[config.mk]
export PLATFORM = ihp-sg13g2
export DESIGN_NAME = branch_ctrl
export DESIGN_NICKNAME = d
export VERILOG_FILES = /design/src/rtl/branch_pkg.sv /design/src/rtl/branch_cmp_core.sv /design/src/rtl/branch_ctrl.sv
export SDC_FILE = /design/constraint.sdc
export NUM_CORES = 1
export LEC_CHECK = 0
export BUFFER_PORTS_ARGS = -buffer_cell sg13g2_buf_4
export CAP_MARGIN = 20
export CORE_ASPECT_RATIO = 1.25
export CORE_MARGIN = 18
export CORE_UTILIZATION = 34
export DETAILED_ROUTE_END_ITERATION = 12
export PLACE_DENSITY_LB_ADDON = 0.3
export SYNTH_ARGS = -nofsm -noshare
export SYNTH_HDL_FRONTEND = slang
export SYNTH_SLANG_ARGS = --single-unit
export TNS_END_PERCENT = 10
[constraint.sdc]
create_clock -name clk -period 1.9 [get_ports clk]
set_input_delay 0.095 -clock clk [delete_from_list [all_inputs] [get_ports clk]]
set_output_delay 0.095 -clock clk [all_outputs]
set_load 0.02 [all_outputs]
[src/rtl/branch_pkg.sv]
`default_nettype none
// ============================================================================
// Module   : branch_pkg
// Purpose  : Shared definitions for the branch resolution controller:
//            branch funct3 encodings, controller state encoding and the
//            default datapath width.
// Revision : 1.0 - initial release
// ============================================================================
package branch_pkg;

  localparam int XLEN_DEFAULT = 32;

  // RV32I conditional-branch funct3 encodings (010/011 are reserved)
  localparam logic [2:0] F3_BEQ  = 3'b000;
  localparam logic [2:0] F3_BNE  = 3'b001;
  localparam logic [2:0] F3_BLT  = 3'b100;
  localparam logic [2:0] F3_BGE  = 3'b101;
  localparam logic [2:0] F3_BLTU = 3'b110;
  localparam logic [2:0] F3_BGEU = 3'b111;

  typedef enum logic [1:0] {
    IDLE  = 2'd0,
    CMP   = 2'd1,
    ISSUE = 2'd2
  } state_e;

endpackage
`default_nettype wire

[src/rtl/branch_cmp_core.sv]
`default_nettype none
// ============================================================================
// Module   : branch_cmp_core
// Purpose  : Combinational branch condition evaluator covering all six RV32I
//            conditional branches.
// Ports    : in1, in2  - operands (rs1, rs2)
//            funct3    - branch condition select
//            take      - condition holds (0 when funct3 is illegal)
//            illegal   - funct3 is a reserved encoding (010 / 011)
// Revision : 1.0 - initial release
// ============================================================================
module branch_cmp_core
  import branch_pkg::*;
#(
  parameter int XLEN = XLEN_DEFAULT
) (
  input  logic [XLEN-1:0] in1,
  input  logic [XLEN-1:0] in2,
  input  logic [2:0]      funct3,
  output logic            take,
  output logic            illegal
);

  logic eq;
  logic lt_s;
  logic lt_u;

  assign eq   = (in1 == in2);
  assign lt_s = ($signed(in1) < $signed(in2));
  assign lt_u = (in1 < in2);

  always_comb begin
    take    = 1'b0;
    illegal = 1'b0;
    case (funct3)
      F3_BEQ:  take = eq;
      F3_BNE:  take = ~eq;
      F3_BLT:  take = lt_s;
      F3_BGE:  take = ~lt_s;
      F3_BLTU: take = lt_u;
      F3_BGEU: take = ~lt_u;
      default: illegal = 1'b1;
    endcase
  end

endmodule
`default_nettype wire

[src/rtl/branch_ctrl.sv]
`default_nettype none
// ============================================================================
// Module   : branch_ctrl
// Purpose  : Branch resolution sequencer. Accepts one branch from decode,
//            registers its operands, evaluates the condition, and on a taken
//            aligned branch offers a redirect to fetch, pulsing FLUSH on the
//            accepting cycle.
// Ports    : clk, rst_n                  - clock, async active-low reset
//            req_valid/req_ready         - decode handshake
//            req_funct3/pc/imm, in1/in2  - branch request payload
//            redir_valid/ready, redir_pc - redirect handshake to fetch
//            flush, done, taken, err     - single-cycle status pulses
//            taken_cnt, ntaken_cnt       - outcome counters (BRANCH_STATS_EN)
// Config   : define BRANCH_STATS_EN to add saturating outcome counters.
// Revision : 1.0 - initial release
// ============================================================================
module branch_ctrl
  import branch_pkg::*;
#(
  parameter int XLEN  = XLEN_DEFAULT,
  parameter int CNT_W = 16
) (
  input  logic             clk,
  input  logic             rst_n,
  input  logic             req_valid,
  output logic             req_ready,
  input  logic [2:0]       req_funct3,
  input  logic [XLEN-1:0]  req_pc,
  input  logic [XLEN-1:0]  req_imm,
  input  logic [XLEN-1:0]  in1,
  input  logic [XLEN-1:0]  in2,
  output logic             redir_valid,
  input  logic             redir_ready,
  output logic [XLEN-1:0]  redir_pc,
  output logic             flush,
  output logic             done,
  output logic             taken,
`ifdef BRANCH_STATS_EN
  output logic [CNT_W-1:0] taken_cnt,
  output logic [CNT_W-1:0] ntaken_cnt,
`endif
  output logic             err
);

  state_e            state_q, state_d;
  logic [2:0]        funct3_q, funct3_d;
  logic [XLEN-1:0]   pc_q, pc_d;
  logic [XLEN-1:0]   imm_q, imm_d;
  logic [XLEN-1:0]   in1_q, in1_d;
  logic [XLEN-1:0]   in2_q, in2_d;
  logic [XLEN-1:0]   redir_pc_q, redir_pc_d;

  logic              cmp_take;
  logic              cmp_illegal;
  logic [XLEN-1:0]   target;

  branch_cmp_core #(.XLEN(XLEN)) u_cmp (
    .in1     (in1_q),
    .in2     (in2_q),
    .funct3  (funct3_q),
    .take    (cmp_take),
    .illegal (cmp_illegal)
  );

  // Wrapping add: the carry out is intentionally dropped.
  assign target = pc_q + imm_q;

  assign req_ready   = (state_q == IDLE);
  assign redir_valid = (state_q == ISSUE);
  assign redir_pc    = redir_pc_q;

  always_comb begin
    state_d    = state_q;
    funct3_d   = funct3_q;
    pc_d       = pc_q;
    imm_d      = imm_q;
    in1_d      = in1_q;
    in2_d      = in2_q;
    redir_pc_d = redir_pc_q;
    flush      = 1'b0;
    done       = 1'b0;
    taken      = 1'b0;
    err        = 1'b0;

    case (state_q)
      IDLE: begin
        if (req_valid) begin
          funct3_d = req_funct3;
          pc_d     = req_pc;
          imm_d    = req_imm;
          in1_d    = in1;
          in2_d    = in2;
          state_d  = CMP;
        end
      end
      CMP: begin
        if (cmp_illegal) begin
          err     = 1'b1;
          done    = 1'b1;
          state_d = IDLE;
        end else if (cmp_take) begin
          if (target[1:0] != 2'b00) begin
            // Misaligned target: resolve as an error, never redirect.
            err     = 1'b1;
            done    = 1'b1;
            state_d = IDLE;
          end else begin
            redir_pc_d = target;
            state_d    = ISSUE;
          end
        end else begin
          done    = 1'b1;
          state_d = IDLE;
        end
      end
      ISSUE: begin
        if (redir_ready) begin
          flush   = 1'b1;
          done    = 1'b1;
          taken   = 1'b1;
          state_d = IDLE;
        end
      end
      default: state_d = IDLE;
    endcase
  end

  always_ff @(posedge clk or negedge rst_n) begin
    if (!rst_n) begin
      state_q    <= IDLE;
      funct3_q   <= '0;
      pc_q       <= '0;
      imm_q      <= '0;
      in1_q      <= '0;
      in2_q      <= '0;
      redir_pc_q <= '0;
    end else begin
      state_q    <= state_d;
      funct3_q   <= funct3_d;
      pc_q       <= pc_d;
      imm_q      <= imm_d;
      in1_q      <= in1_d;
      in2_q      <= in2_d;
      redir_pc_q <= redir_pc_d;
    end
  end

`ifdef BRANCH_STATS_EN
  logic [CNT_W-1:0] taken_cnt_q, taken_cnt_d;
  logic [CNT_W-1:0] ntaken_cnt_q, ntaken_cnt_d;

  // Error resolutions report taken=0 and therefore count as not-taken.
  always_comb begin
    taken_cnt_d  = taken_cnt_q;
    ntaken_cnt_d = ntaken_cnt_q;
    if (done && taken && (taken_cnt_q != {CNT_W{1'b1}})) begin
      taken_cnt_d = taken_cnt_q + 1'b1;
    end
    if (done && !taken && (ntaken_cnt_q != {CNT_W{1'b1}})) begin
      ntaken_cnt_d = ntaken_cnt_q + 1'b1;
    end
  end

  always_ff @(posedge clk or negedge rst_n) begin
    if (!rst_n) begin
      taken_cnt_q  <= '0;
      ntaken_cnt_q <= '0;
    end else begin
      taken_cnt_q  <= taken_cnt_d;
      ntaken_cnt_q <= ntaken_cnt_d;
    end
  end

  assign taken_cnt  = taken_cnt_q;
  assign ntaken_cnt = ntaken_cnt_q;
`endif

endmodule
`default_nettype wire

After elaboration in Yosys (flattened, before gate mapping) --
Cells that the tools add are included.
Operators by class: $add $sub $neg 1, $mul 0, divide/modulo/power cells 0, $lt $le $gt $ge 2, equality and inequality tests 10, shift-type cells 0, muxes and demuxes 16, bitwise operators 4, reduce and logical (&&, ||, !) cells 7
Operator list (count):
- $lt 32x32->1 | 2
- $add 32x32->32 | 1
- $eq 32x32->1 | 1
- $eq 3x3->1 const B | 4
- $mux 2 | 5
- $mux 1 | 8
- $pmux 1 s6 | 1
- $pmux 2 s3 | 1
- $reduce_or 6->1 | 1
- $not 1->1 | 4
- $reduce_and 2->1 | 2
- $reduce_and 4->1 | 1
- $eq 3x1->1 const B | 1
- $logic_not 3->1 | 1
- $eq 2x1->1 const B | 1
- $eq 2x2->1 const B | 1
- $logic_not 2->1 | 1
- $ne 2x1->1 const B | 1
- $ne 2x2->1 const B | 1
- $pmux 1 s2 | 1
- $reduce_bool 2->1 | 1
Word-level totals: flip-flop bits (word level) 165, bits in latches 0, bits in writable memories 0, bits in read-only memories 0, bits of input ports 135, output and inout port bits 38, word-level logic and storage cells 47, memories kept 0

Logic depth before layout (Yosys ltp) --
Gate-level depths: netlist (run 1).
word-level depth 6, gate-level depth with buffers 15, depth with buffers taken out 11

Cells and area by module --
Synthesis (run 1) repeated with hierarchy kept, for this count alone.
Second synthesis, totals: cell total of the unflattened synthesis 916, area total of the unflattened synthesis 16516.1 um2
By module, submodules not included:
- branch_ctrl | times used 1, cells each 693, area each 14357.1 um2, seq. area each 8083.2 um2
- branch_cmp_core | times used 1, cells each 223, area each 2159.0 um2, seq. area each 0.0 um2

Least setup slack after synthesis (run 1) --
No wires, ideal clock.
path type reg-to-reg, start register in1_q[26], end register redir_pc_q[10] (netlist: redir_pc[10]), library setup time 119 ps, arrival 1820 ps, required time 1781 ps, path slack -38 ps, stages on the path, launching flop included 15, buffers on the path 3, period minus slack after synthesis 1938 ps, path through dfrbpq_1 > xnor2_1 > nand4_1 > nor3_2 > and2_1 > buf_8 > nand3b_1 > or4_1 > nand4_1 > mux2_1 > mux2_1 > or3_1 > buf_8 > buf_16 > mux2_1
Between the ends: word-level cells in the longest chain between the ends 4, elaborated cells on any way between the ends 8, classes of those cells order compare (2); eq/ne (1); mux (1); bitwise (3); reduce/logical (1)
RTL lines:
- from (decl) | RTL line branch_ctrl.sv:49 | logic [XLEN-1:0] in1_q, in1_d;
- from (signal assigned) | RTL line branch_ctrl.sv:142 | in1_q <= in1_d;
- $lt 32x32->1 (tied with other cells) | RTL line branch_cmp_core.sv:30 | assign lt_u = (in1 < in2);
- $not 1->1, on equally long branches | RTL line branch_cmp_core.sv:41, branch_cmp_core.sv:37, branch_cmp_core.sv:39
- $pmux 1 s6 (*) | RTL line branch_cmp_core.sv:35 | case (funct3)
- $reduce_and 4->1 (no line) (*)
- to (signal assigned) | RTL line branch_ctrl.sv:144 | redir_pc_q <= redir_pc_d;
- to (decl) | RTL line branch_ctrl.sv:51 | logic [XLEN-1:0] redir_pc_q, redir_pc_d;
Every way passes the cells marked *; elsewhere a longest branch is shown, timed or not. A chain may end at the register's enable or synchronous reset.

Worst setup path in the final report (run 1) --
start register in1_q[4], end output port done
Between the ends: word-level cells in the longest chain between the ends 6, elaborated cells on any way between the ends 10, classes of those cells order compare (2); eq/ne (1); mux (4); bitwise (3)
RTL lines:
- $lt 32x32->1 (tied with other cells) | RTL line branch_cmp_core.sv:30
- $not 1->1, on equally long branches | RTL line branch_cmp_core.sv:41, branch_cmp_core.sv:37, branch_cmp_core.sv:39
- $pmux 1 s6 (*) | RTL line branch_cmp_core.sv:35
- $mux 1 (*) | RTL line branch_ctrl.sv:101 | end else if (cmp_take) begin
- $mux 1 (*) | RTL line branch_ctrl.sv:97 | if (cmp_illegal) begin
- $pmux 1 s2 (*) | RTL line branch_ctrl.sv:85 | case (state_q)
- to (decl) | RTL line branch_ctrl.sv:36 | output logic done,
Marked as above.

==> results.tsv, run 1 <==
stage	metric	value	unit
outcome	status	finished, violations left	
outcome	violated checks	max-fanout violations, negative setup slack	
timing	max-fanout violation count	1	
floorplan	# Taps	0	
layout	share of layout cells above drive strength 1	19.2	%
place	global placer's final weighted congestion	0.516	
yosys	top post-synthesis cells by area	dfrbpq_1, mux2_1, xnor2_1, o21ai_1, xor2_1	
timing	max_slew headroom	88.6	%
yosys	top cell type's share of synthesized area	46.8	%
grt	largest net degree at the start of global routing	17	
yosys	YS warnings	1	
yosys	Post-Syn Instances	924	
detailed_routing	number of remaining DRC errors	0	
place	dpl cell area	21300	um2
floorplan	Die X-Extent	238	um
detailed_routing	first-pass iteration count of the detailed router	4	
place	Port Buffers	172	
layout	P&R area growth vs syn	46.3	%
grt	Metal2 usage	19.0	%
yosys	Seq/Total Area, Yosys	46.8	%
power_and_ir_drop	leak pwr	1790	nW
setup_path	CP max FO	2	
floorplan	I/O pin cnt	173	
floorplan	effective utilization at floorplan	34.4	%
setup_path	CP Capture Type	output port	
grt	initial antenna violation count	0	
clocking	clock buffer depth	3	
yosys	Synth cell types	37	
grt	GR Util All Layers	7.39	%
grt	vias in the first global route	8791	
timing	PnR worst setup slack	-0.411	ns
floorplan	die area	68400	um2
floorplan	Chip Height	288	um
detailed_routing	vias per cell	5.43	
detailed_routing	vias	8303	
layout	ANT cells	0	
yosys	Synth top cells by count	dfrbpq_1, mux2_1, nand2_1, o21ai_1, xnor2_1	
timing	Worst Tran Pin Value	0.286	ns
setup_path	critical path required time	1.80	ns
timing	max-slew violations	0	
timing	Hold WS	0.272	ns
yosys	Mapped Nets	1059	
layout	post-route cell area	25300	um2
setup_path	CP startpoint kind	flop	
min_path	hold crit path type	primary input to flop	
timing	Final Hold Vio Count	0	
grt	gr busiest metal	Metal2	
clocking	clock sink count	165	
detailed_routing	DR iter-0 viols	347	
timing	Sum Neg Setup Slack	-8.86	ns
clocking	cts bufs inserted	49	
grt	Metal3 usage	11.3	%
grt	Global Route Metal4 Usage	0	%
clocking	CTS tree	done	
detailed_routing	Routed Antenna Nets	0	
clocking	clk root buf	buf_8	
setup_path	WP data arrival	2.22	ns
job	Max Cap Viol	0	
yosys	Mapped Area	17300	um2
power_and_ir_drop	PD cells	804	nW/um2
floorplan	total core area	50200	um2
yosys	Synth area leader	dfrbpq_1	
clocking	clk slew on worst S/H paths	0.03	ns
floorplan	Core Rows	66	
setup_path	reg2reg start	in1_q[4]	
min_path	Hold Startpoint	req_valid	
setup_path	WS Path Type	flop to output port	
yosys	cell with the most instances after synthesis	dfrbpq_1	
clocking	H-tree depth	5	
power_and_ir_drop	Tot Pwr	0.0203	W
power_and_ir_drop	peak supply drop	17.9	mV
timing	worst clock skew	0.00712	ns
yosys	Synth Flop Type	dfrbpq_1	
yosys	syn_area_per_cell	18.7	um2
timing	fin crit share	122	%
timing	final setup vio count	35	
timing	unrepaired setup endpoints after global routing	true	
setup_path	crit path launch	in1_q[4]	
grt	grt ovf	0	
grt	global-route wire length before repair	58.7	mm
detailed_routing	Total Wirelength	37.9	mm
place	hpwl dp	29.8	mm
place	post-place setup slack	-0.214	ns
detailed_routing	wire per inst	24.8	um
timing	Fmax achieved	433	MHz
clocking	worst skew pair latency	0.37	ns
timing	Final min period	2.31	ns
layout	layout net count	1662	
yosys	Seq cells post-synth	165	
layer usage:
layer / wire [um] / part of all wire, %
Metal2: 21400 / 56
Metal3: 16000 / 42
Metal4: 474 / 1.2
Metal5: 24 / 0.063
registers in the layout, summed over array words and instances, names as in the netlist:
signal and count:
redir_pc 32, pc_q 32, imm_q 32, state_q 2, funct3_q 3, in1_q 32
in2_q 32
metrics by stage:
| stage | util, % | cells |
|---|---|---|
| 6_report | 50.3 | 1530 |
| 3_5_place_dp | 42.4 | 1325 |
| 5_1_grt | 50.3 | 1530 |
| 3_3_place_gp | 42.4 | 1325 |
| 2_1_floorplan | - | 924 |
| 4_1_cts | 50.1 | 1526 |
power by group:
group	internal, W	switching [W]
clock network	0.00250	0.00115
logic	0.00483	0.00402
registers	0.00696	0.000855
final timing paths:
path,slack (ns),endpoint,depth (start not counted)
hold / removal,0.27,state_q[0],3
min in group asynchronous,0.33,pc_q[22],2
hold reg to reg,0.28,redir_pc[0],1
setup / recovery,-0.41,done,16
setup reg to reg,-0.27,redir_pc[31],17
max in group asynchronous,0.89,in2_q[5],5
cells by family after synthesis:
kind of cell	after synthesis	synth area share, %
xor gates and xnor gates	75	6.30
AOI/OAI and AO/OA	126	7.63
buffers and inverters	97	5.87
and+or+nand+nor	298	16.2
muxes	163	17.2
DFF	165	46.8
layout by cell type, fill, tap and decap left out, types with 16 or more instances in the layout:
| cell type | synthesis | final |
|---|---|---|
| o21ai_1 | 51 | 51 |
| inv_1 | 30 | 35 |
| mux2_1 | 159 | 159 |
| nand2_1 | 55 | 55 |
| dlygate4sd3_1 | 0 | 133 |
| nor2b_1 | 31 | 29 |
| dfrbpq_1 | 165 | 158 |
| buf_1 | 30 | 280 |
| buf_16 | 3 | 18 |
| nand3_1 | 18 | 18 |
| nor3_1 | 18 | 17 |
| buf_4 | 8 | 175 |
| buf_8 | 10 | 42 |
| nor2_1 | 41 | 38 |
| a221oi_1 | 18 | 18 |
| and2_1 | 19 | 19 |
| nand2b_1 | 33 | 32 |
| xor2_1 | 29 | 29 |
| buf_2 | 16 | 20 |
| xnor2_1 | 46 | 46 |
| a21oi_1 | 33 | 30 |
| or2_1 | 17 | 17 |
| a21o_1 | 16 | 16 |
worst max-delay path, stage by stage (launching register included):
cell	delay, ns
dfrbpq_1	0.17
buf_2	0.08
xnor2_1	0.10
nand3_1	0.14
buf_1	0.10
buf_1	0.08
nor4_2	0.14
buf_2	0.12
and3_1	0.13
xnor2_1	0.10
a221oi_1	0.07
nor4_2	0.13
mux2_1	0.14
buf_1	0.08
nor2_2	0.04
o21ai_1	0.09
buf_4	0.14
final cells by class:
cell class                      instances  area (um2)
Inverter                               30         163
Multi-Input combinational cell        662        8240
Clock inverter                          5        27.2
Clock buffer                           49        1500
Fill cell                            2776       24900
Timing Repair Buffer                  619        7230
Sequential cell                       165        8100
repair_timing:
action | CTS | global route
hold buffers | 133 | 0
pin swaps | 20 | 18
setup buffers | 14 | 7
endpoints found under the setup margin | 35 | 35
hold endpoints to repair | 135 | 0
gates resized for setup | 13 | 12
(Power assumes the default switching activity.)
==> run 2, diff against run 1 <==
Settings changed: GPL_TIMING_DRIVEN from default to 0.
==> results.tsv, run 2 (synthesis gave the netlist of run 1 again) <==
stage	metric	value	unit
outcome	status	finished, violations left	
outcome	violated checks	max-fanout violations, negative setup slack	
timing	Final Hold Vio Count	0	
floorplan	total core area	50200	um2
job	Max Cap Viol	0	
detailed_routing	vias	7936	
setup_path	CP endpoint	redir_pc[30]	
grt	grt ovf	0	
floorplan	I/O pin cnt	173	
clocking	clock buffer depth	3	
floorplan	# Taps	0	
timing	Worst Tran Pin Value	0.381	ns
detailed_routing	Total Wirelength	38.7	mm
power_and_ir_drop	leak pwr	1840	nW
timing	final setup vio count	35	
power_and_ir_drop	PD cells	814	nW/um2
timing	unrepaired setup endpoints after global routing	true	
min_path	hold crit path type	primary input to flop	
clocking	H-tree depth	5	
detailed_routing	number of remaining DRC errors	0	
setup_path	WP data arrival	2.61	ns
timing	max-slew violations	0	
timing	max_slew headroom	84.8	%
clocking	clk slew on worst S/H paths	0.03	ns
power_and_ir_drop	Logic pwr share	42.3	%
setup_path	slowest CP cell	a221oi_1	
setup_path	r2r setup slk	-0.46	ns
layout	ANT cells	0	
grt	initial antenna violation count	0	
timing	PnR worst setup slack	-0.456	ns
layout	post-route cell area	24500	um2
layout	share of layout cells above drive strength 1	23.3	%
layout	layout net count	1503	
floorplan	die area	68400	um2
clocking	CTS tree	done	
timing	fin crit share	124	%
clocking	cts bufs inserted	49	
setup_path	cell repeated most along the worst path	a221oi_1	
power_and_ir_drop	Pint	0.0140	W
setup_path	crit path launch	pc_q[4]	
layout	most frequent cells in the layout	buf_4, mux2_1, dfrbpq_1	
place	Port Buffers	172	
timing	Sum Neg Setup Slack	-12.77	ns
power_and_ir_drop	Psw	0.00589	W
setup_path	CP Capture Type	flop	
detailed_routing	DR iter-0 viols	412	
setup_path	CP Cell Sequence	buf_8 -> buf_1 -> and4_2 -> nor4_2 -> a221oi_1 -> buf_4 -> a221oi_1 -> a221oi_1 -> buf_4 -> a221oi_1 -> or3_1 -> a21oi_1 -> or4_1 -> mux2_1	
detailed_routing	wire per inst	28.3	um
setup_path	r2r endpoint	redir_pc[30]	
place	hpwl dp	29.4	mm
place	global placer's final weighted congestion	0.513	
floorplan	Core Rows	66	
clocking	worst skew pair latency	0.37	ns
clocking	clk root buf	buf_8	
floorplan	effective utilization at floorplan	34.4	%
timing	Fmax achieved	425	MHz
clocking	clock sink count	165	
grt	largest net degree at the start of global routing	17	
place	dpl cell area	20100	um2
place	post-place setup slack	-0.620	ns
grt	global-route wire length before repair	58.6	mm
setup_path	critical path required time	2.15	ns
power_and_ir_drop	sw frac	29.6	%
power_and_ir_drop	clock share of power	18.5	%
layout	P&R area growth vs syn	41.6	%
power_and_ir_drop	Seq pwr share	39.2	%
timing	worst clock skew	0.00596	ns
setup_path	R2R depth	14	
grt	vias in the first global route	8433	
power_and_ir_drop	Tot Pwr	0.0199	W
layout	final core occ	48.7	%
setup_path	Worst path max stage delay	0.26	ns
setup_path	reg2reg start	pc_q[4]	
setup_path	CP max FO	5	
floorplan	Chip Height	288	um
floorplan	Die X-Extent	238	um
layout	commonest non-fill, non-tap cell in the layout	buf_4	
power_and_ir_drop	peak supply drop	18.7	mV
detailed_routing	first-pass iteration count of the detailed router	4	
timing	max-fanout violation count	1	
setup_path	WS Path Type	flop to flop	
grt	GR Util All Layers	7.50	%
setup_path	CP startpoint kind	flop	
detailed_routing	vias per cell	5.79	
timing	Final min period	2.36	ns
detailed_routing	Routed Antenna Nets	0	
[run 2: changes by cell type in the layout (fill, tap and decap cells not counted), sizes merged]
cell	delta
buf	-158
dlygate4sd3	-1
[run 2: how the worst min path moves through the flow]
stage / from / end / slack [ns] / depth (start not counted)
finish: req_valid / state_q[0] / 0.20 / 4
global route: redir_ready / state_q[1] / 0.21 / 3
CTS: req_valid / state_q[0] / 0.21 / 4
detailed placement: redir_ready / state_q[1] / 0.27 / 2
global placement: redir_ready / state_q[1] / 0.25 / 2
floorplan: redir_ready / state_q[1] / 0.18 / 1
[run 2: metrics by stage]
stage | instances | hold slack (ns)
after floorplan | 924 | 0.176
after global placement | 1096 | 0.254
after global routing | 1371 | 0.206
final | 1371 | 0.195
after CTS | 1357 | 0.206
after detailed placement | 1145 | 0.269
[run 2: per-layer routing]
layer   vias to the layer above  wire [um]  part of all wire, %  GRT usage, %
Metal1                     4238          -                    -             -
Metal3                      134      16700                   43          11.7
Metal5                        -          0                    0             0
Metal4                        0        756                  2.0         0.107
Metal2                     3564      21300                   55          18.9
[run 2: power by group through the flow]
stage | combinational, W | clock (W) | sequential [W]
after floorplan | 0.00577 | 0 | 0.00773
after global placement | 0.00756 | 0 | 0.00781
after detailed placement | 0.00776 | 0 | 0.00783
after CTS | 0.00826 | 0.00375 | 0.00781
after global routing | 0.00925 | 0.00392 | 0.00798
final | 0.00842 | 0.00368 | 0.00780
[run 2: final cells by class]
type | instances | area [um2]
fill | 2774 | 25700
multi-input combinational | 662 | 8300
sequential | 165 | 8110
timing repair buffer | 395 | 5530
clock buffer | 49 | 1500
buffer | 65 | 826
inverter | 30 | 163
clock inverter | 5 | 27.2
[run 2: worst max-delay path: cells and delay by family (launching register included)]
family                 cells  cell delay [ns]
AOI/OAI and AO/OA          5             0.91
and+or+nand+nor            4             0.62
buffers and inverters      4             0.41
DFF                        1             0.18
muxes                      1             0.11
[run 2: repair_timing]
action	CTS	global route
endpoints found under the setup margin	44	35
setup buffers	27	14
pin swaps	31	30
gates resized for setup	40	15
hold endpoints to repair	132	0
hold buffers	132	0
